<file path="config.mk">
export PLATFORM = asap7
export DESIGN_NAME = mem_access
export DESIGN_NICKNAME = d
export VERILOG_FILES = /design/src/rtl/core_pkg.sv /design/src/rtl/mem_lane_align.sv /design/src/rtl/mem_access.sv
export SDC_FILE = /design/constraint.sdc
export NUM_CORES = 1
export LEC_CHECK = 0
export BUFFER_PORTS_ARGS = -buffer_cell BUFx3_ASAP7_75t_R
export CAP_MARGIN = 10
export CORE_MARGIN = 2
export CORE_UTILIZATION = 30
export CORNER = TC
export DETAILED_ROUTE_END_ITERATION = 16
export MAX_ROUTING_LAYER = M5
export SYNTH_ARGS = -nofsm -noshare
export SYNTH_HDL_FRONTEND = slang
export SYNTH_SLANG_ARGS = --single-unit
</file>
<file path="constraint.sdc">
# times in ps, capacitances in fF
create_clock -name clk -period 704 [get_ports clk]
set_clock_uncertainty 15 [all_clocks]
set_input_delay 35.2 -clock clk [delete_from_list [all_inputs] [get_ports clk]]
set_output_delay 35.2 -clock clk [all_outputs]
set_load 0.5 [all_outputs]
</file>
<file path="src/rtl/core_pkg.sv">
// Shared pipeline types for the core: pipeline bus payload, memory-op encodings
// and the memory-access stage state encoding.
package core;

    localparam int unsigned WORD_W    = 32;
    localparam int unsigned REG_IDX_W = 5;
    localparam int unsigned DMEM_BE_W = 4;

    typedef enum logic [3:0] {
        MEM_NOP = 4'd0,
        MEM_LB  = 4'd1,
        MEM_LH  = 4'd2,
        MEM_LW  = 4'd3,
        MEM_LBU = 4'd4,
        MEM_LHU = 4'd5,
        MEM_SB  = 4'd6,
        MEM_SH  = 4'd7,
        MEM_SW  = 4'd8
    } mem_op_t;

    // Plain vector type with named constants keeps the encoding stable for legacy users
    typedef logic [1:0] mem_state_t;
    localparam mem_state_t IDLE = 2'd0;
    localparam mem_state_t REQ  = 2'd1;
    localparam mem_state_t RESP = 2'd2;

    typedef struct packed {
        logic [WORD_W-1:0]    pc;
        logic [REG_IDX_W-1:0] rd_addr;
        logic                 rf_wr_en;
        mem_op_t              mem_op;
        logic [WORD_W-1:0]    rs2_data;
        logic [WORD_W-1:0]    rd_res;
    } pipeline_bus_t;

endpackage

</file>
<file path="src/rtl/mem_lane_align.sv">
// Byte-lane steering for data memory: byte enables, store replication,
// load right-alignment and misalignment detection. Purely combinational.
module mem_lane_align
    import core::*;
(
    input  mem_op_t              mem_op,
    input  logic [1:0]           addr_lo,
    input  logic [WORD_W-1:0]    store_data,
    input  logic [1:0]           load_addr_lo,
    input  logic [WORD_W-1:0]    load_data,
    output logic [DMEM_BE_W-1:0] be_c,
    output logic [WORD_W-1:0]    wdata_c,
    output logic [WORD_W-1:0]    load_c,
    output logic                 misalign_c,
    output logic                 is_mem_c,
    output logic                 is_store_c
);

    localparam logic [DMEM_BE_W-1:0] BE_BYTE = 4'b0001;
    localparam logic [DMEM_BE_W-1:0] BE_HALF = 4'b0011;
    localparam logic [DMEM_BE_W-1:0] BE_WORD = 4'b1111;

    // Decode the op into lane enables, write replication and alignment check
    always_comb begin
        be_c       = '0;
        wdata_c    = '0;
        misalign_c = 1'b0;
        is_mem_c   = 1'b1;
        is_store_c = 1'b0;
        case (mem_op)
            MEM_LB, MEM_LBU: begin
                be_c = BE_BYTE << addr_lo;
            end
            MEM_LH, MEM_LHU: begin
                be_c       = BE_HALF << addr_lo;
                misalign_c = addr_lo[0];
            end
            MEM_LW: begin
                be_c       = BE_WORD;
                misalign_c = |addr_lo;
            end
            MEM_SB: begin
                be_c       = BE_BYTE << addr_lo;
                wdata_c    = {4{store_data[7:0]}};
                is_store_c = 1'b1;
            end
            MEM_SH: begin
                be_c       = BE_HALF << addr_lo;
                wdata_c    = {2{store_data[15:0]}};
                misalign_c = addr_lo[0];
                is_store_c = 1'b1;
            end
            MEM_SW: begin
                be_c       = BE_WORD;
                wdata_c    = store_data;
                misalign_c = |addr_lo;
                is_store_c = 1'b1;
            end
            default: begin
                is_mem_c = 1'b0;
            end
        endcase
    end

    // Load data is right-aligned and zero-filled; sign extension happens downstream
    always_comb begin
        load_c = load_data >> {load_addr_lo, 3'b000};
    end

endmodule

</file>
<file path="src/rtl/mem_access.sv">
// Memory-access pipeline stage: captures the EX result, issues one data-memory
// request per load/store and hands a registered result to sign extension.
module mem_access
    import core::*;
#(
    parameter int unsigned ADDR_W = 32,
    parameter int unsigned XLEN   = 32
) (
    input  logic                 clk,
    input  logic                 rst_n,
    input  pipeline_bus_t        bus_i,
    input  logic                 valid_i,
    output logic                 ready_o,
    output pipeline_bus_t        bus_o,
    output logic                 valid_o,
    output logic                 misalign_o,
    output logic                 dmem_req_o,
    output logic                 dmem_we_o,
    output logic [ADDR_W-1:0]    dmem_addr_o,
    output logic [DMEM_BE_W-1:0] dmem_be_o,
    output logic [XLEN-1:0]      dmem_wdata_o,
    input  logic                 dmem_gnt_i,
    input  logic                 dmem_rvalid_i,
    input  logic [XLEN-1:0]      dmem_rdata_i
);

    mem_state_t          state_q;
    mem_state_t          state_d;
    pipeline_bus_t       hold_q;
    pipeline_bus_t       hold_d;
    pipeline_bus_t       bus_d;
    logic                valid_d;
    logic                misalign_d;
    logic                ready_d;
    logic                req_d;
    logic                we_d;
    logic [ADDR_W-1:0]   addr_d;
    logic [DMEM_BE_W-1:0] be_d;
    logic [XLEN-1:0]     wdata_d;

    logic [DMEM_BE_W-1:0] lane_be;
    logic [WORD_W-1:0]   lane_wdata;
    logic [WORD_W-1:0]   lane_load;
    logic                lane_misalign;
    logic                lane_is_mem;
    logic                lane_is_store;

    // Issue-side lanes come from the incoming bus; load shift uses the held address
    mem_lane_align u_lane (
        .mem_op       (bus_i.mem_op),
        .addr_lo      (bus_i.rd_res[1:0]),
        .store_data   (bus_i.rs2_data),
        .load_addr_lo (hold_q.rd_res[1:0]),
        .load_data    (WORD_W'(dmem_rdata_i)),
        .be_c         (lane_be),
        .wdata_c      (lane_wdata),
        .load_c       (lane_load),
        .misalign_c   (lane_misalign),
        .is_mem_c     (lane_is_mem),
        .is_store_c   (lane_is_store)
    );

    // Next-state and next-output logic
    always_comb begin
        state_d    = state_q;
        hold_d     = hold_q;
        bus_d      = bus_o;
        valid_d    = 1'b0;
        misalign_d = 1'b0;
        req_d      = dmem_req_o;
        we_d       = dmem_we_o;
        addr_d     = dmem_addr_o;
        be_d       = dmem_be_o;
        wdata_d    = dmem_wdata_o;

        case (state_q)
            IDLE: begin
                if (valid_i) begin
                    hold_d = bus_i;
                    if (!lane_is_mem) begin
                        valid_d = 1'b1;
                        bus_d   = bus_i;
                    end else if (lane_misalign) begin
                        valid_d         = 1'b1;
                        misalign_d      = 1'b1;
                        bus_d           = bus_i;
                        bus_d.mem_op    = MEM_NOP;
                        bus_d.rf_wr_en  = 1'b0;
                    end else begin
                        state_d = REQ;
                        req_d   = 1'b1;
                        we_d    = lane_is_store;
                        addr_d  = ADDR_W'({bus_i.rd_res[WORD_W-1:2], 2'b00});
                        be_d    = lane_be;
                        wdata_d = XLEN'(lane_wdata);
                    end
                end
            end
            REQ: begin
                if (dmem_gnt_i) begin
                    req_d = 1'b0;
                    if (dmem_we_o) begin
                        state_d        = IDLE;
                        valid_d        = 1'b1;
                        bus_d          = hold_q;
                        bus_d.rf_wr_en = 1'b0;
                        bus_d.rd_res   = hold_q.rs2_data;
                    end else begin
                        state_d = RESP;
                    end
                end
            end
            RESP: begin
                if (dmem_rvalid_i) begin
                    state_d      = IDLE;
                    valid_d      = 1'b1;
                    bus_d        = hold_q;
                    bus_d.rd_res = lane_load;
                end
            end
            default: begin
                state_d = IDLE;
                req_d   = 1'b0;
            end
        endcase

        ready_d = (state_d == IDLE);
    end

    // State and registered outputs; reset abandons any access in flight
    always_ff @(posedge clk or negedge rst_n) begin
        if (!rst_n) begin
            state_q      <= IDLE;
            hold_q       <= '0;
            bus_o        <= '0;
            valid_o      <= 1'b0;
            misalign_o   <= 1'b0;
            ready_o      <= 1'b1;
            dmem_req_o   <= 1'b0;
            dmem_we_o    <= 1'b0;
            dmem_addr_o  <= '0;
            dmem_be_o    <= '0;
            dmem_wdata_o <= '0;
        end else begin
            state_q      <= state_d;
            hold_q       <= hold_d;
            bus_o        <= bus_d;
            valid_o      <= valid_d;
            misalign_o   <= misalign_d;
            ready_o      <= ready_d;
            dmem_req_o   <= req_d;
            dmem_we_o    <= we_d;
            dmem_addr_o  <= addr_d;
            dmem_be_o    <= be_d;
            dmem_wdata_o <= wdata_d;
        end
    end

endmodule

</file>
<file path="asap7_excerpts/config.mk">
# Some lines of asap7/config.mk
# The design's config.mk overrides what is set with ?=.
export DONT_USE_CELLS          = *x1p*_ASAP7* *xp*_ASAP7*
export DONT_USE_CELLS          += SDF* ICG*
export MIN_ROUTING_LAYER       ?= M2
export MIN_CLK_ROUTING_LAYER   ?= M4
export MAX_ROUTING_LAYER       ?= M7
</file>
<file path="asap7_excerpts/tech.lef">
# Some lines of asap7/lef/asap7_tech_1x_201209.lef
LAYER M2
  TYPE ROUTING ;
  DIRECTION HORIZONTAL ;
  WIDTH 0.018 ;
  PITCH 0.045 0.036 ;
END M2
LAYER M3
  TYPE ROUTING ;
  DIRECTION VERTICAL ;
  PITCH 0.036 ;
  WIDTH 0.018 ;
END M3
LAYER M4
  TYPE ROUTING ;
  DIRECTION HORIZONTAL ;
  PITCH 0.048 ;
  WIDTH 0.024 ;
END M4
LAYER M5
  TYPE ROUTING ;
  DIRECTION VERTICAL ;
  PITCH 0.048 ;
  WIDTH 0.024 ;
END M5
LAYER M6
  TYPE ROUTING ;
  DIRECTION HORIZONTAL ;
  PITCH 0.064 ;
  WIDTH 0.032 ;
END M6
LAYER M7
  TYPE ROUTING ;
  DIRECTION VERTICAL ;
  PITCH 0.064 ;
  WIDTH 0.032 ;
  TYPE ROUTING ;
  DIRECTION VERTICAL ;
END M7
# Some lines of asap7/lef/asap7sc7p5t_28_R_1x_220121a.lef
SITE asap7sc7p5t
  CLASS CORE ;
  SIZE 0.054 BY 0.270 ;
END asap7sc7p5t
</file>
<file path="asap7_excerpts/setRC.tcl">
# Some lines of asap7/setRC.tcl
# kohm/um and fF/um, for estimates until the routed wires are extracted.
set_layer_rc -layer M2 -resistance 4.62311E-02 -capacitance 1.84542E-01
set_layer_rc -layer M3 -resistance 3.63251E-02 -capacitance 1.53955E-01
set_layer_rc -layer M4 -resistance 2.03083E-02 -capacitance 1.89434E-01
set_layer_rc -layer M5 -resistance 1.93005E-02 -capacitance 1.71593E-01
set_layer_rc -layer M6 -resistance 1.18619E-02 -capacitance 1.76146E-01
set_layer_rc -layer M7 -resistance 1.25311E-02 -capacitance 1.47030E-01
set_wire_rc -signal -resistance 3.23151E-02 -capacitance 1.73323E-01
set_wire_rc -clock -resistance 5.13971E-02 -capacitance 1.44549E-01
</file>
<file path="asap7_excerpts/cells.lib">
/* An excerpt, not the whole library; the values are those that the flow read. It holds, for a
   selection of cell families, the type with the most total area after synthesis (run 1). Some cells
   of the worst setup path after synthesis (run 1) are included. Some of that path's arcs have their
   delay table, with only the index points near the path's slews and loads. Where several tables fit
   an arc's edges, the slowest sets its delay; tables that set no delay on this path are left out.
   All files have the units and conditions of the first. Other cells, attributes and tables are
   omitted. */
/* asap7/lib/NLDM/asap7sc7p5t_AO_RVT_TT_nldm_211120.lib.gz */
library (asap7sc7p5t_AO_RVT_TT_nldm_211120) {
  delay_model : table_lookup;
  capacitive_load_unit (1,ff);
  leakage_power_unit : "1pW";
  time_unit : "1ps";
  voltage_unit : "1V";
  input_threshold_pct_fall : 50;
  input_threshold_pct_rise : 50;
  nom_temperature : 25;
  nom_voltage : 0.7;
  output_threshold_pct_fall : 50;
  output_threshold_pct_rise : 50;
  slew_lower_threshold_pct_fall : 10;
  slew_lower_threshold_pct_rise : 10;
  slew_upper_threshold_pct_fall : 90;
  slew_upper_threshold_pct_rise : 90;
  operating_conditions (PVT_0P7V_25C) {
    process : 1;
    temperature : 25;
    voltage : 0.7;
  }
  lu_table_template (delay_template_7x7_x1) {
    variable_1 : input_net_transition;
    variable_2 : total_output_net_capacitance;
  }
  cell (AO21x1_ASAP7_75t_R) {
    area : 0.08748;
    leakage_power () {
      value : 121.333;
    }
    pin (Y) {
      direction : output;
      function : "(A1 * A2) + (B)";
    }
    pin (A1) {
      direction : input;
      capacitance : 0.556025;
    }
    pin (A2) {
      direction : input;
      capacitance : 0.57002;
    }
    pin (B) {
      direction : input;
      capacitance : 0.570737;
    }
  }
  cell (AOI21x1_ASAP7_75t_R) {
    area : 0.11664;
    pin (Y) {
      direction : output;
      function : "(!A1 * !B) + (!A2 * !B)";
      timing () {
        related_pin : "B";
        timing_sense : negative_unate;
        timing_type : combinational;
        when : "(A1 * !A2)";
        cell_rise (delay_template_7x7_x1) {
          index_1 ("5, 10, 20");
          index_2 ("0.36, 0.72");
          values ( \
            "8.80199, 10.2761", \
            "10.3047, 11.7541", \
            "13.0771, 14.8806" \
          );
        }
      }
    }
    pin (A1) {
      direction : input;
      capacitance : 1.11252;
    }
    pin (A2) {
      direction : input;
      capacitance : 0.963289;
    }
    pin (B) {
      direction : input;
      capacitance : 1.13437;
    }
  }
}
/* asap7/lib/NLDM/asap7sc7p5t_INVBUF_RVT_TT_nldm_220122.lib.gz */
library (asap7sc7p5t_INVBUF_RVT_TT_nldm_211120) {
  lu_table_template (delay_template_7x7_x1) {
    variable_1 : input_net_transition;
    variable_2 : total_output_net_capacitance;
  }
  cell (BUFx2_ASAP7_75t_R) {
    area : 0.0729;
    pin (Y) {
      direction : output;
      function : "A";
      timing () {
        related_pin : "A";
        timing_sense : positive_unate;
        timing_type : combinational;
        cell_fall (delay_template_7x7_x1) {
          index_1 ("20, 40");
          index_2 ("1.44, 2.88, 5.76");
          values ( \
            "23.8343, 26.8191, 32.0155", \
            "30.2713, 33.4216, 38.7057" \
          );
        }
      }
    }
    pin (A) {
      direction : input;
      capacitance : 0.534279;
    }
  }
  cell (BUFx3_ASAP7_75t_R) {
    area : 0.08748;
    pin (Y) {
      direction : output;
      function : "A";
      timing () {
        related_pin : "A";
        timing_sense : positive_unate;
        timing_type : combinational;
        cell_fall (delay_template_7x7_x1) {
          index_1 ("5, 10, 20");
          index_2 ("5.76, 11.52");
          values ( \
            "22.6254, 29.2754", \
            "24.3236, 30.9962", \
            "27.9728, 34.4761" \
          );
        }
      }
    }
    pin (A) {
      direction : input;
      capacitance : 0.62959;
    }
  }
  cell (INVx1_ASAP7_75t_R) {
    area : 0.04374;
    leakage_power () {
      value : 51.1588;
    }
    pin (Y) {
      direction : output;
      function : "!A";
    }
    pin (A) {
      direction : input;
      capacitance : 0.619928;
    }
  }
  cell (INVx3_ASAP7_75t_R) {
    area : 0.0729;
    pin (Y) {
      direction : output;
      function : "!A";
      timing () {
        related_pin : "A";
        timing_sense : negative_unate;
        timing_type : combinational;
        cell_fall (delay_template_7x7_x1) {
          index_1 ("20, 40, 80");
          index_2 ("2.88, 5.76");
          values ( \
            "10.9878, 14.9703", \
            "14.5221, 19.9901", \
            "19.1248, 26.7309" \
          );
        }
      }
    }
    pin (A) {
      direction : input;
      capacitance : 1.76686;
    }
  }
}
/* asap7/lib/NLDM/asap7sc7p5t_OA_RVT_TT_nldm_211120.lib.gz */
library (asap7sc7p5t_OA_RVT_TT_nldm_211120) {
  lu_table_template (delay_template_7x7_x1) {
    variable_1 : input_net_transition;
    variable_2 : total_output_net_capacitance;
  }
  cell (OA211x2_ASAP7_75t_R) {
    area : 0.11664;
    leakage_power () {
      value : 158.446;
    }
    pin (Y) {
      direction : output;
      function : "(A1 * B * C) + (A2 * B * C)";
      timing () {
        related_pin : "C";
        timing_sense : positive_unate;
        timing_type : combinational;
        when : "(A1 * A2 * B)";
        cell_fall (delay_template_7x7_x1) {
          index_1 ("10, 20");
          index_2 ("1.44, 2.88");
          values ( \
            "38.6479, 42.7264", \
            "42.104, 46.1781" \
          );
        }
      }
    }
    pin (A1) {
      direction : input;
      capacitance : 0.488092;
    }
    pin (A2) {
      direction : input;
      capacitance : 0.516908;
    }
    pin (B) {
      direction : input;
      capacitance : 0.393812;
    }
    pin (C) {
      direction : input;
      capacitance : 0.404454;
    }
  }
}
/* asap7/lib/NLDM/asap7sc7p5t_SEQ_RVT_TT_nldm_220123.lib */
library (asap7sc7p5t_SEQ_RVT_TT_nldm_220123) {
  cell (DFFASRHQNx1_ASAP7_75t_R) {
    area : 0.37908;
    leakage_power () {
      value : 288.555;
    }
    pin (QN) {
      direction : output;
      function : "IQN";
    }
    pin (CLK) {
      direction : input;
      capacitance : 0.462899;
    }
    pin (D) {
      direction : input;
      capacitance : 0.561679;
    }
    pin (RESETN) {
      direction : input;
      capacitance : 0.73979;
    }
    pin (SETN) {
      direction : input;
      capacitance : 1.07945;
    }
    ff (IQN,IQNN) {
      clear : "!SETN";
      clocked_on : "CLK";
      next_state : "!D";
      preset : "!RESETN";
    }
  }
}
/* asap7/lib/NLDM/asap7sc7p5t_SIMPLE_RVT_TT_nldm_211120.lib.gz */
library (asap7sc7p5t_SIMPLE_RVT_TT_nldm_211120) {
  lu_table_template (delay_template_7x7_x1) {
    variable_1 : input_net_transition;
    variable_2 : total_output_net_capacitance;
  }
  cell (AND2x2_ASAP7_75t_R) {
    area : 0.08748;
    pin (Y) {
      direction : output;
      function : "(A * B)";
      timing () {
        related_pin : "B";
        timing_sense : positive_unate;
        timing_type : combinational;
        cell_fall (delay_template_7x7_x1) {
          index_1 ("20, 40");
          index_2 ("1.44, 2.88");
          values ( \
            "24.3725, 27.4639", \
            "30.8326, 34.0313" \
          );
        }
      }
    }
    pin (A) {
      direction : input;
      capacitance : 0.483326;
    }
    pin (B) {
      direction : input;
      capacitance : 0.526322;
    }
  }
  cell (OR3x1_ASAP7_75t_R) {
    area : 0.08748;
    pin (Y) {
      direction : output;
      function : "(A) + (B) + (C)";
      timing () {
        related_pin : "C";
        timing_sense : positive_unate;
        timing_type : combinational;
        cell_fall (delay_template_7x7_x1) {
          index_1 ("5, 10, 20, 40");
          index_2 ("1.44, 2.88, 5.76");
          values ( \
            "31.5357, 37.4773, 47.77", \
            "32.6708, 38.621, 48.8835", \
            "34.7543, 40.6799, 50.9759", \
            "38.4776, 44.4442, 54.7112" \
          );
        }
      }
    }
    pin (A) {
      direction : input;
      capacitance : 0.591509;
    }
    pin (B) {
      direction : input;
      capacitance : 0.553062;
    }
    pin (C) {
      direction : input;
      capacitance : 0.553348;
    }
  }
}
</file>
Cells and area after synthesis (run 1), for the excerpt's cell types
Cells by type: DFFASRHQNx1 (count 255, area 96.665 µm²); AO21x1 (count 193, area 16.884 µm²); OA211x2 (count 100, area 11.664 µm²); AOI21x1 (count 83, area 9.681 µm²); INVx1 (count 214, area 9.360 µm²); AND2x2 (count 103, area 9.010 µm²); BUFx2 (count 104, area 7.582 µm²); OR3x1 (count 16, area 1.400 µm²); BUFx3 (count 2, area 0.175 µm²); INVx3 (count 1, area 0.073 µm²); other types (15) (count 342, area 33.855 µm²); all cells (count 1413, area 196.349 µm²).

Worst setup path after synthesis (run 1), arc by arc
OpenSTA, ideal clock, no wires.

Path type: input -> register. Arrival at the input port: 35.2 ps.

Arc by arc: BUFx3 (timing arc A->Y, transitions fall->fall, input transition 0.0 ps, load 6.02 fF, arc delay 21.2 ps, arrival at the output 56.4 ps); OR3x1 (timing arc C->Y, transitions fall->fall, input transition 18.0 ps, load 3.56 fF, arc delay 42.7 ps, arrival at the output 99.1 ps); OR3x1 (timing arc C->Y, transitions fall->fall, input transition 30.5 ps, load 2.19 fF, arc delay 39.8 ps, arrival at the output 138.9 ps); AND2x2 (timing arc B->Y, transitions fall->fall, input transition 22.3 ps, load 0.96 fF, arc delay 24.1 ps, arrival at the output 163.0 ps); AOI21x1 (timing arc A2->Y, transitions fall->rise, input transition 8.6 ps, load 5.39 fF, arc delay 29.4 ps, arrival at the output 192.5 ps); INVx3 (timing arc A->Y, transitions rise->fall, input transition 52.9 ps, load 4.74 fF, arc delay 20.0 ps, arrival at the output 212.4 ps); BUFx2 (timing arc A->Y, transitions fall->fall, input transition 22.4 ps, load 3.96 fF, arc delay 29.6 ps, arrival at the output 242.0 ps); OA211x2 (timing arc C->Y, transitions fall->fall, input transition 18.0 ps, load 1.13 fF, arc delay 40.5 ps, arrival at the output 282.6 ps); AOI21x1 (timing arc B->Y, transitions fall->rise, input transition 14.5 ps, load 0.56 fF, arc delay 12.5 ps, arrival at the output 295.0 ps).

Arrival time: 295.0 ps. Data required time: 663.2 ps. Path slack: 368.2 ps.

==> reports/qor.yml, run 1 <==
run_status:
  outcome: "finished, final reports clean"
timing:
  rsz0062_at_grt: "no"
  timing.fmax_ghz: 1.95
  maxSlewViolCount: 0
  final-hold-violation-count: 0
  worst_pin_slew_ps: 282
  fin_crit_sh_pct: 73.0
  slew_headroom_pct: 11.8
  setup_viol: 0
  finalCriticalPeriod_ps: 514
  finalSetupTns_ps: 0
clock_tree:
  cts_made_buffers: 17
  cts_buffer_depth: 3
  clkLatencyLatePin_ps: 90
  ctsHtreeMaxLevel: 1
  clk_pin_slew_ps: 19
  tritoncts: "built"
  cts-root-buf: "BUFx8"
  cts_setup_buffers: 0
  clock_sinks: 255
routing:
  drt_iter0_drc: 345
  drt-total-wl_mm: 6.77
  route.m4.wl_um: 730
  ant_nets: 0
  wl_m3_mm: 3.21
  vias: 16893
  first_pass_iters: 4
  viasPerCell: 6.85
  wl_per_cell_um: 2.74
  drt-m2-wl_mm: 2.44
  drc: 0
cells_and_area:
  layout_common_cells: "BUFx3, BUFx2, DFFASRHQNx1, TIEHIx1, INVx1"
  drive_gt1_share_pct: 42.6
  diodes: 0
  area_delta_synth_final_pct: 35.2
  final_nets: 2363
  layout_commonest_cell: "BUFx3"
  fillers: 3287
synth:
  yosysSeqAreaShare_pct: 49.2
  syn_avg_cell_area_um2: 0.139
  ys_ff_latch: 255
  synth-main-ff-cell: "DFFASRHQNx1"
  postSynthCellCount: 1413
  syn-cell-area_um2: 196
  synth.distinct_cells: 25
  yosys_warnings: 1
  synthArstFlopShare_pct: 100
floorplanning:
  rows: 94
  die_x_um: 29.6
  dieArea_um2: 875
  ioPinCount: 322
  die_y_um: 29.6
  start_util_pct: 30.4
  coreArea_um2: 647
worst_setup_path:
  cpMaxStageDelayCell: "OA211x2"
  critPathMaxFanout: 96
  arrival_ps: 559
  slowest_delay_ps: 80
  crit_type: "reg -> reg"
  worstPathCellList: "BUFx3 -> XNOR2x2 -> BUFx10 -> BUFx24 -> OA211x2 -> AOI21x1"
  endpoint_kind: "flop"
  required_ps: 749
  cp.buffers_inverters: 3
  worst_setup_path_start_kind: "flop"
  cp_top_family: "buffers and inverters"
run:
  max_cap_violations: 0
grt:
  grt_pass1_vias: 15169
  overflow: 0
  grt_pass1_wl_mm: 9.56
  grt.total_usage_pct: 11.6
  grt_max_degree: 150
worst_hold_path:
  hold_path.class: "in -> reg"
pwr:
  p_leak_uw: 0.189
  p_total_uw: 1930
  powerDensity_nw_per_um2: 7290
  peakVddDrop_uv: 2370
place:
  place.gp.congestion: 0.632
  hpwl_mm: 4.65
  port_buffers: 319
logic make-up after synthesis:
family          count (synthesis)  share of synthesized area (%)
compound gates                498                           26.8
simple gates                  332                           14.8
buf+inv                       324                           8.95
flops                         255                           49.2
xor+xnor                        2                          0.163
other cells                     2                         0.0446
cells in the mapped netlist, types with 4 or more instances:
master / n / area [µm²]
OA211x2: 100 / 11.7
DFFASRHQNx1: 255 / 96.7
AOI21x1: 83 / 9.68
AND2x2: 103 / 9.01
BUFx2: 104 / 7.58
NOR2x1: 55 / 4.81
AO21x1: 193 / 16.9
INVx1: 214 / 9.36
AO32x1: 13 / 1.52
AND3x1: 38 / 3.32
OAI21x1: 15 / 1.75
OR4x1: 4 / 0.408
OR3x1: 16 / 1.40
NAND2x1: 104 / 9.10
OR2x2: 12 / 1.05
OA21x2: 59 / 6.02
AO221x1: 34 / 4.96
flip-flops by register name (all words and copies together) (netlist names):
register,flops
dmem_req_o,1
state_q,2
dmem_we_o,1
misalign_o,1
ready_o,1
dmem_addr_o,30
dmem_be_o,4
hold_q,76
valid_o,1
bus_o,106
dmem_wdata_o,32
power breakdown:
group	total (µW)	internal (µW)	leakage (µW)	switching [µW]
registers	751	643	0.0453	108
clock network	337	173	0.00952	165
logic	847	455	0.134	392
total	1930	1270	0.189	665
routing by layer:
metal / GRT usage (%) / part of all wire (%) / vias to the layer above
M7: - / 0 / -
M6: - / 0 / 0
M5: 2.78 / 5.7 / 0
M4: 2.96 / 11 / 250
M3: 18.1 / 47 / 1177
M2: 19.8 / 36 / 9432
M1: - / - / 6034
repair_timing:
item | in CTS | in global routing
hold buffers | 308 | 0
endpoints found under the setup margin | 0 | 0
hold endpoints to repair | 336 | 0
tightest hold or removal path, stage by stage:
cell and delay [ps]:
BUFx2 15, BUFx3 20, BUFx2 19, AND2x2 18, AO21x1 17
area by class of cell:
type	count	area [µm²]	area share, %
inverters	215	9.45	3.56
clock buffers	23	5.69	2.14
multi-input cells	832	82.0	30.9
clock inverters	7	0.671	0.253
tie cells	257	11.2	4.24
repair buffers	642	52.7	19.9
flip-flops and latches	255	96.7	36.4
well taps	236	6.88	2.59
final timing paths:
check / end / startpoint / cells past startpoint / slack [ps]
max: bus_o[95] / state_q[1] / 6 / 190
min: dmem_addr_o[2] / bus_i[2] / 5 / 4
max reg2reg: bus_o[95] / state_q[1] / 6 / 190
min reg2reg: bus_o[100] / bus_o[100] / 1 / 42
max in group asynchronous: dmem_addr_o[14] / rst_n / 5 / 588
min in group asynchronous: bus_o[75] / rst_n / 5 / 5
metrics by stage:
step | hold WS (ps) | utilization, % | cells | setup WS [ps] | area [µm²]
global placement | 42.7 | 36.5 | 2127 | 211 | 236
CTS | 0.0878 | 41.0 | 2466 | 199 | 265
finish | 3.95 | 41.0 | 2467 | 190 | 265
global route | 0.587 | 41.0 | 2467 | 180 | 265
floorplan | -6.47 | - | 1668 | 368 | 208
detailed placement | 41.6 | 36.5 | 2128 | 205 | 236
No activity file was read; power rests on OpenSTA's default activity.
==> run 2, diff against run 1 <==
==> constraint.sdc (replaced) <==
# times in ps, capacitances in fF
create_clock -name clk -period 510 [get_ports clk]
set_clock_uncertainty 15 [all_clocks]
set_input_delay 25.5 -clock clk [delete_from_list [all_inputs] [get_ports clk]]
set_output_delay 25.5 -clock clk [all_outputs]
set_load 0.5 [all_outputs]
==> reports/qor.yml, run 2 (same netlist as run 1, synthesis figures left out) <==
clock_tree:
  clkLatencyLatePin_ps: 87  # -3 ps
  tritoncts: "built"
  clk_pin_slew_ps: 16  # -3 ps
  cts-root-buf: "BUFx8"
  clock_sinks: 255  # unchanged
  hold_buffers: 390  # +27%
  cts_made_buffers: 17  # unchanged
  cts_setup_buffers: 0  # unchanged
  ctsHtreeMaxLevel: 1  # unchanged
  cts_buffer_depth: 3  # unchanged
cells_and_area:
  layout_commonest_cell: "BUFx2"
  largest_reg_flops: 106  # unchanged
  reg.largest.list: "bus_o: 106 flops, hold_q: 76 flops, dmem_wdata_o: 32 flops"
  layout.cells.non_filler: 2553  # +3.5%
  largest_register: "bus_o"
  fillers: 3179  # -3.3%
  diodes: 0  # unchanged
  final_core_util_pct: 42.1  # +1.1 points
  final_nets: 2453  # +3.8%
  layout_common_cells: "BUFx2, BUFx3, DFFASRHQNx1, TIEHIx1, INVx1"
  drive_gt1_share_pct: 44.8  # +2.1 points
  fin_area_um2: 273  # +2.7%
  area_delta_synth_final_pct: 38.8
floorplanning:
  ioPinCount: 322  # unchanged
  dieArea_um2: 875  # unchanged
  start_util_pct: 30.4  # unchanged
  rows: 94  # unchanged
  coreArea_um2: 647  # unchanged
  die_x_um: 29.6  # unchanged
  die_y_um: 29.6  # unchanged
grt:
  grt_use_m4_pct: 3.31  # +0.35 points
  top_usage_layer: "M2"
  grt_pass1_vias: 15803  # +4.2%
  gr-usage-m3_pct: 18.7  # +0.59 points
  grt.total_usage_pct: 12.0  # +0.32 points
  grt_pass1_wl_mm: 9.86  # +3.1%
  overflow: 0  # unchanged
  gr-usage-m2_pct: 20.0  # +0.25 points
  grt_max_degree: 122  # -19%
routing:
  ant_nets: 0  # unchanged
  drc: 0  # unchanged
  wl_per_cell_um: 2.72  # -0.78%
  drt-total-wl_mm: 6.95  # +2.7%
  drt_iter0_drc: 565  # +64%
  first_pass_iters: 4  # unchanged
  viasPerCell: 6.87  # +0.28%
  vias: 17530  # +3.8%
pwr:
  pwr-share-clk_pct: 17.6  # +0.2 points
  netSwitchingFraction_pct: 33.8  # -0.57 points
  p_sw_uw: 913  # +37%
  p_leak_uw: 0.198  # +4.9%
  combinationalPowerShare_pct: 44.1  # +0.3 points
  p_seq_share_pct: 38.2  # -0.6 points
  peakVddDrop_uv: 2800  # +18%
  powerDensity_nw_per_um2: 9920  # +36%
  intPower_uw: 1790  # +41%
timing:
  setup_viol: 0  # unchanged
  worst_pin_slew_ps: 243  # -39.8 ps
  finalSetupTns_ps: 0  # unchanged
  slew_headroom_pct: 24.2  # +12 points
  final-hold-violation-count: 0  # unchanged
  finalCriticalPeriod_ps: 463  # -51.0 ps
  rsz0062_at_grt: "no"
  maxSlewViolCount: 0  # unchanged
  timing.fmax_ghz: 2.16  # +11%
  holdWs_ps: 4.00  # +0.0470 ps
  fin_crit_sh_pct: 90.7  # +18 points
worst_setup_path:
  critPathMaxFanout: 94  # -2.1%
  cpMaxStageDelayCell: "DFFASRHQNx1"
  slowest_delay_ps: 105  # +26 ps
  arrival_ps: 513  # -46 ps
  required_ps: 560  # -189 ps
  worst_setup_path_start_kind: "flop"
  worstPathCellList: "BUFx3 -> XNOR2x2 -> BUFx10 -> OA211x2 -> AOI21x1"
  crit_type: "reg -> reg"
  endpoint_kind: "flop"
worst_hold_path:
  hold_path.class: "in -> reg"
place:
  postPlaceCellArea_um2: 237  # +0.31%
  place.gp.congestion: 0.638  # +0.90%
  hpwl_mm: 4.71  # +1.3%
  port_buffers: 319  # unchanged
  dp.cells: 2135  # +0.33%
run_status:
  outcome: "finished, final reports clean"
run:
  max_cap_violations: 0  # unchanged
==> run 2: changes by cell type in the layout (fill, tap and decap cells not counted), sizes merged <==
cell	previous run	this run
INV	222	215
BUF	665	758
==> run 2: area by class of cell <==
class | count | area [µm²] | area share (%)
Sequential cell | 255 | 96.7 | 35.5
Multi-Input combinational cell | 832 | 82.0 | 30.1
Timing Repair Buffer | 732 | 59.9 | 22.0
Tie cell | 257 | 11.2 | 4.12
Inverter | 215 | 9.45 | 3.47
Tap cell | 236 | 6.88 | 2.52
Clock buffer | 26 | 6.44 | 2.36
==> run 2: final timing paths <==
| kind | start | to | slack [ps] | cells after the start |
|---|---|---|---|---|
| max in group asynchronous | rst_n | bus_o[45] | 315 | 8 |
| setup reg to reg | state_q[1] | bus_o[42] | 47 | 5 |
| min in group asynchronous | rst_n | hold_q[45] | 15 | 6 |
| hold reg to reg | bus_o[58] | bus_o[58] | 42 | 1 |
| hold / removal | bus_i[34] | dmem_wdata_o[2] | 4 | 5 |
| setup / recovery | state_q[1] | bus_o[42] | 47 | 5 |
==> run 2: per-layer routing <==
metal,wire length [µm],part of all wire [%]
M5,407,5.9
M4,803,12
M7,0,0
M2,2400,35
M3,3330,48
M6,0,0
==> run 2: worst max-delay path: cells and delay by family, from the launching register on <==
family / cells / cell delay, ps
xor gates and xnor gates: 1 / 50
AOI/OAI and AO/OA: 2 / 93
DFF: 1 / 105
buffers and inverters: 2 / 99
==> run 2: through the flow <==
stage	setup WS, ps	total power [µW]
after floorplan	180	1690
after detailed placement	85.3	2150
after CTS	82.8	2710
after global routing	42.0	2810
after global placement	88.5	2140
final	47.2	2700
==> run 2: power groups by stage <==
| stage | clock, µW | sequential, µW | combinational (µW) |
|---|---|---|---|
| 6_report | 477 | 1030 | 1190 |
| 5_1_grt | 499 | 1050 | 1260 |
| 4_1_cts | 482 | 1030 | 1190 |
| 3_5_place_dp | 0 | 1050 | 1100 |
| 3_3_place_gp | 0 | 1040 | 1090 |
| 2_1_floorplan | 0 | 1020 | 676 |
==> run 3, diff against run 2 <==
--- a/config.mk
+++ b/config.mk
@@ -7,7 +7,6 @@
 export LEC_CHECK = 0
 export BUFFER_PORTS_ARGS = -buffer_cell BUFx3_ASAP7_75t_R
 export CAP_MARGIN = 10
-export CORE_MARGIN = 2
 export CORE_UTILIZATION = 30
 export CORNER = TC
 export DETAILED_ROUTE_END_ITERATION = 16
==> reports/qor.yml, run 3 (same netlist as run 1, synthesis figures left out) <==
place:
  place.gp.congestion: 0.626  # -1.8%
  port_buffers: 319  # unchanged
  hpwl_mm: 4.37  # -7.2%
worst_setup_path:
  crit_type: "reg -> reg"
  required_ps: 555  # -5 ps
  worst_setup_path_start_kind: "flop"
  r2r_cells: 7  # +2
  critPathMaxFanout: 52  # -45%
  arrival_ps: 461  # -51 ps
  endpoint_kind: "flop"
pwr:
  p_total_uw: 2690  # -0.62%
  peakVddDrop_uv: 3160  # +13%
  p_leak_uw: 0.197  # -0.83%
  powerDensity_nw_per_um2: 9880  # -0.39%
cells_and_area:
  drive_gt1_share_pct: 44.8  # +0.048 points
  reg.largest.list: "bus_o: 106 flops, hold_q: 76 flops, dmem_wdata_o: 32 flops"
  area_delta_synth_final_pct: 38.5
  largest_reg_flops: 106  # unchanged
  diodes: 0  # unchanged
  final_nets: 2453  # unchanged
  largest_register: "bus_o"
  layout_common_cells: "BUFx2, BUFx3, DFFASRHQNx1, TIEHIx1, INVx1"
  layout_commonest_cell: "BUFx2"
floorplanning:
  coreArea_um2: 648  # +0.21%
  dieArea_um2: 761  # -13%
  die_y_um: 27.6  # -6.8%
  rows: 94  # unchanged
  start_util_pct: 30.3  # -0.064 points
  die_x_um: 27.6  # -6.8%
  ioPinCount: 322  # unchanged
clock_tree:
  tritoncts: "built"
  cts_made_buffers: 17  # unchanged
  clkLatencyLatePin_ps: 87  # about the same
  clock_sinks: 255  # unchanged
  cts_buffer_depth: 3  # unchanged
  ctsHtreeMaxLevel: 1  # unchanged
  clk_pin_slew_ps: 16  # about the same
  cts-root-buf: "BUFx8"
grt:
  top_usage_layer: "M2"
  grt_pass1_wl_mm: 9.52  # -3.4%
  grt_max_degree: 122  # unchanged
  grt.total_usage_pct: 13.1  # +1.2 points
  grt_pass1_vias: 15600  # -1.3%
  overflow: 0  # unchanged
  gr-usage-m2_pct: 23.0  # +3.0 points
  grt_use_m4_pct: 2.75  # -0.56 points
  gr-usage-m3_pct: 20.5  # +1.8 points
timing:
  rsz0062_at_grt: "no"
  holdWs_ps: 3.86  # -0.134 ps
  setup_viol: 0  # unchanged
  worst_pin_slew_ps: 390  # +147 ps
  final-hold-violation-count: 0  # unchanged
  finalCriticalPeriod_ps: 417  # -46.0 ps
  fin_crit_sh_pct: 81.7  # -9.0 points
  timing.fmax_ghz: 2.40  # +11%
  slew_headroom_pct: -21.7  # -46 points
  maxSlewViolCount: 50  # +50
  finalSetupTns_ps: 0  # unchanged
routing:
  wl_per_cell_um: 2.57  # -5.7%
  drc: 0  # unchanged
  drt_iter0_drc: 509  # -9.9%
  ant_nets: 0  # unchanged
  vias: 17265  # -1.5%
  drt-total-wl_mm: 6.56  # -5.6%
  first_pass_iters: 4  # unchanged
  viasPerCell: 6.76  # -1.6%
worst_hold_path:
  hold_path.class: "in -> reg"
  hold_depth: 6  # +1
run_status:
  failed_checks: "slew limit"
  outcome: "finished with violations"
run:
  max_cap_violations: 0  # unchanged
run 3: changes by cell type in the layout (fill, tap and decap cells not counted):
cell	previous run	this run
BUFx24	2	0
CKINVDCx5p33	0	1
BUFx6f	3	4
BUFx10	6	5
BUFx2	391	394
INVx8	0	1
BUFx8	10	7
INVx3	1	3
run 3: layer usage:
| metal | routed length (µm) | share of wire (%) | vias up |
|---|---|---|---|
| M3 | 3160 | 48 | 1231 |
| M1 | - | - | 6212 |
| M2 | 2370 | 36 | 9571 |
| M4 | 684 | 10 | 251 |
| M7 | 0 | 0 | - |
| M6 | 0 | 0 | 0 |
| M5 | 345 | 5.3 | 0 |
run 3: worst max-delay path, stage by stage (launching register included):
cell and delay [ps]:
DFFASRHQNx1 72, AND2x2 30, AO32x1 36, AOI21x1 24, INVx3 35, BUFx6f 56
OA211x2 57, AOI21x1 14
run 3: final timing paths:
kind	slack (ps)	from	endpoint
worst max-delay path	93	state_q[1]	bus_o[74]
worst min-delay path	4	dmem_rdata_i[6]	bus_o[6]
worst max register to register	93	state_q[1]	bus_o[74]
worst min register to register	42	bus_o[97]	bus_o[97]
max in group asynchronous	361	rst_n	dmem_req_o
min in group asynchronous	12	rst_n	ready_o
run 3: power breakdown:
group | internal (µW) | switching (µW)
combinational | 636 | 537
clock | 248 | 227
sequential | 887 | 151
total | 1770 | 915
run 3: repair_timing:
| item | in CTS | in global routing |
|---|---|---|
| hold buffers | 390 | 2 |
| setup buffers | 0 | 0 |
| hold endpoints to repair | 361 | 2 |
run 3: through the flow:
step           setup slack (ps)  util [%]  cell area (µm²)  cells
2_1_floorplan               180         -              208   1668
3_3_place_gp               90.3      36.5              237   2135
3_5_place_dp               91.0      36.5              237   2135
4_1_cts                     117      41.9              272   2553
5_1_grt                    82.2      42.0              272   2555
6_report                   93.2      42.0              272   2555
run 3: cell type report:
type	count	area (µm²)
multi-input cells	832	82.0
tie cells	257	11.2
well taps	236	6.88
inverters	215	9.45
clock inverters	4	0.612
clock buffers	24	5.99
repair buffers	732	59.1
flip-flops and latches	255	96.7
fillers	3259	376
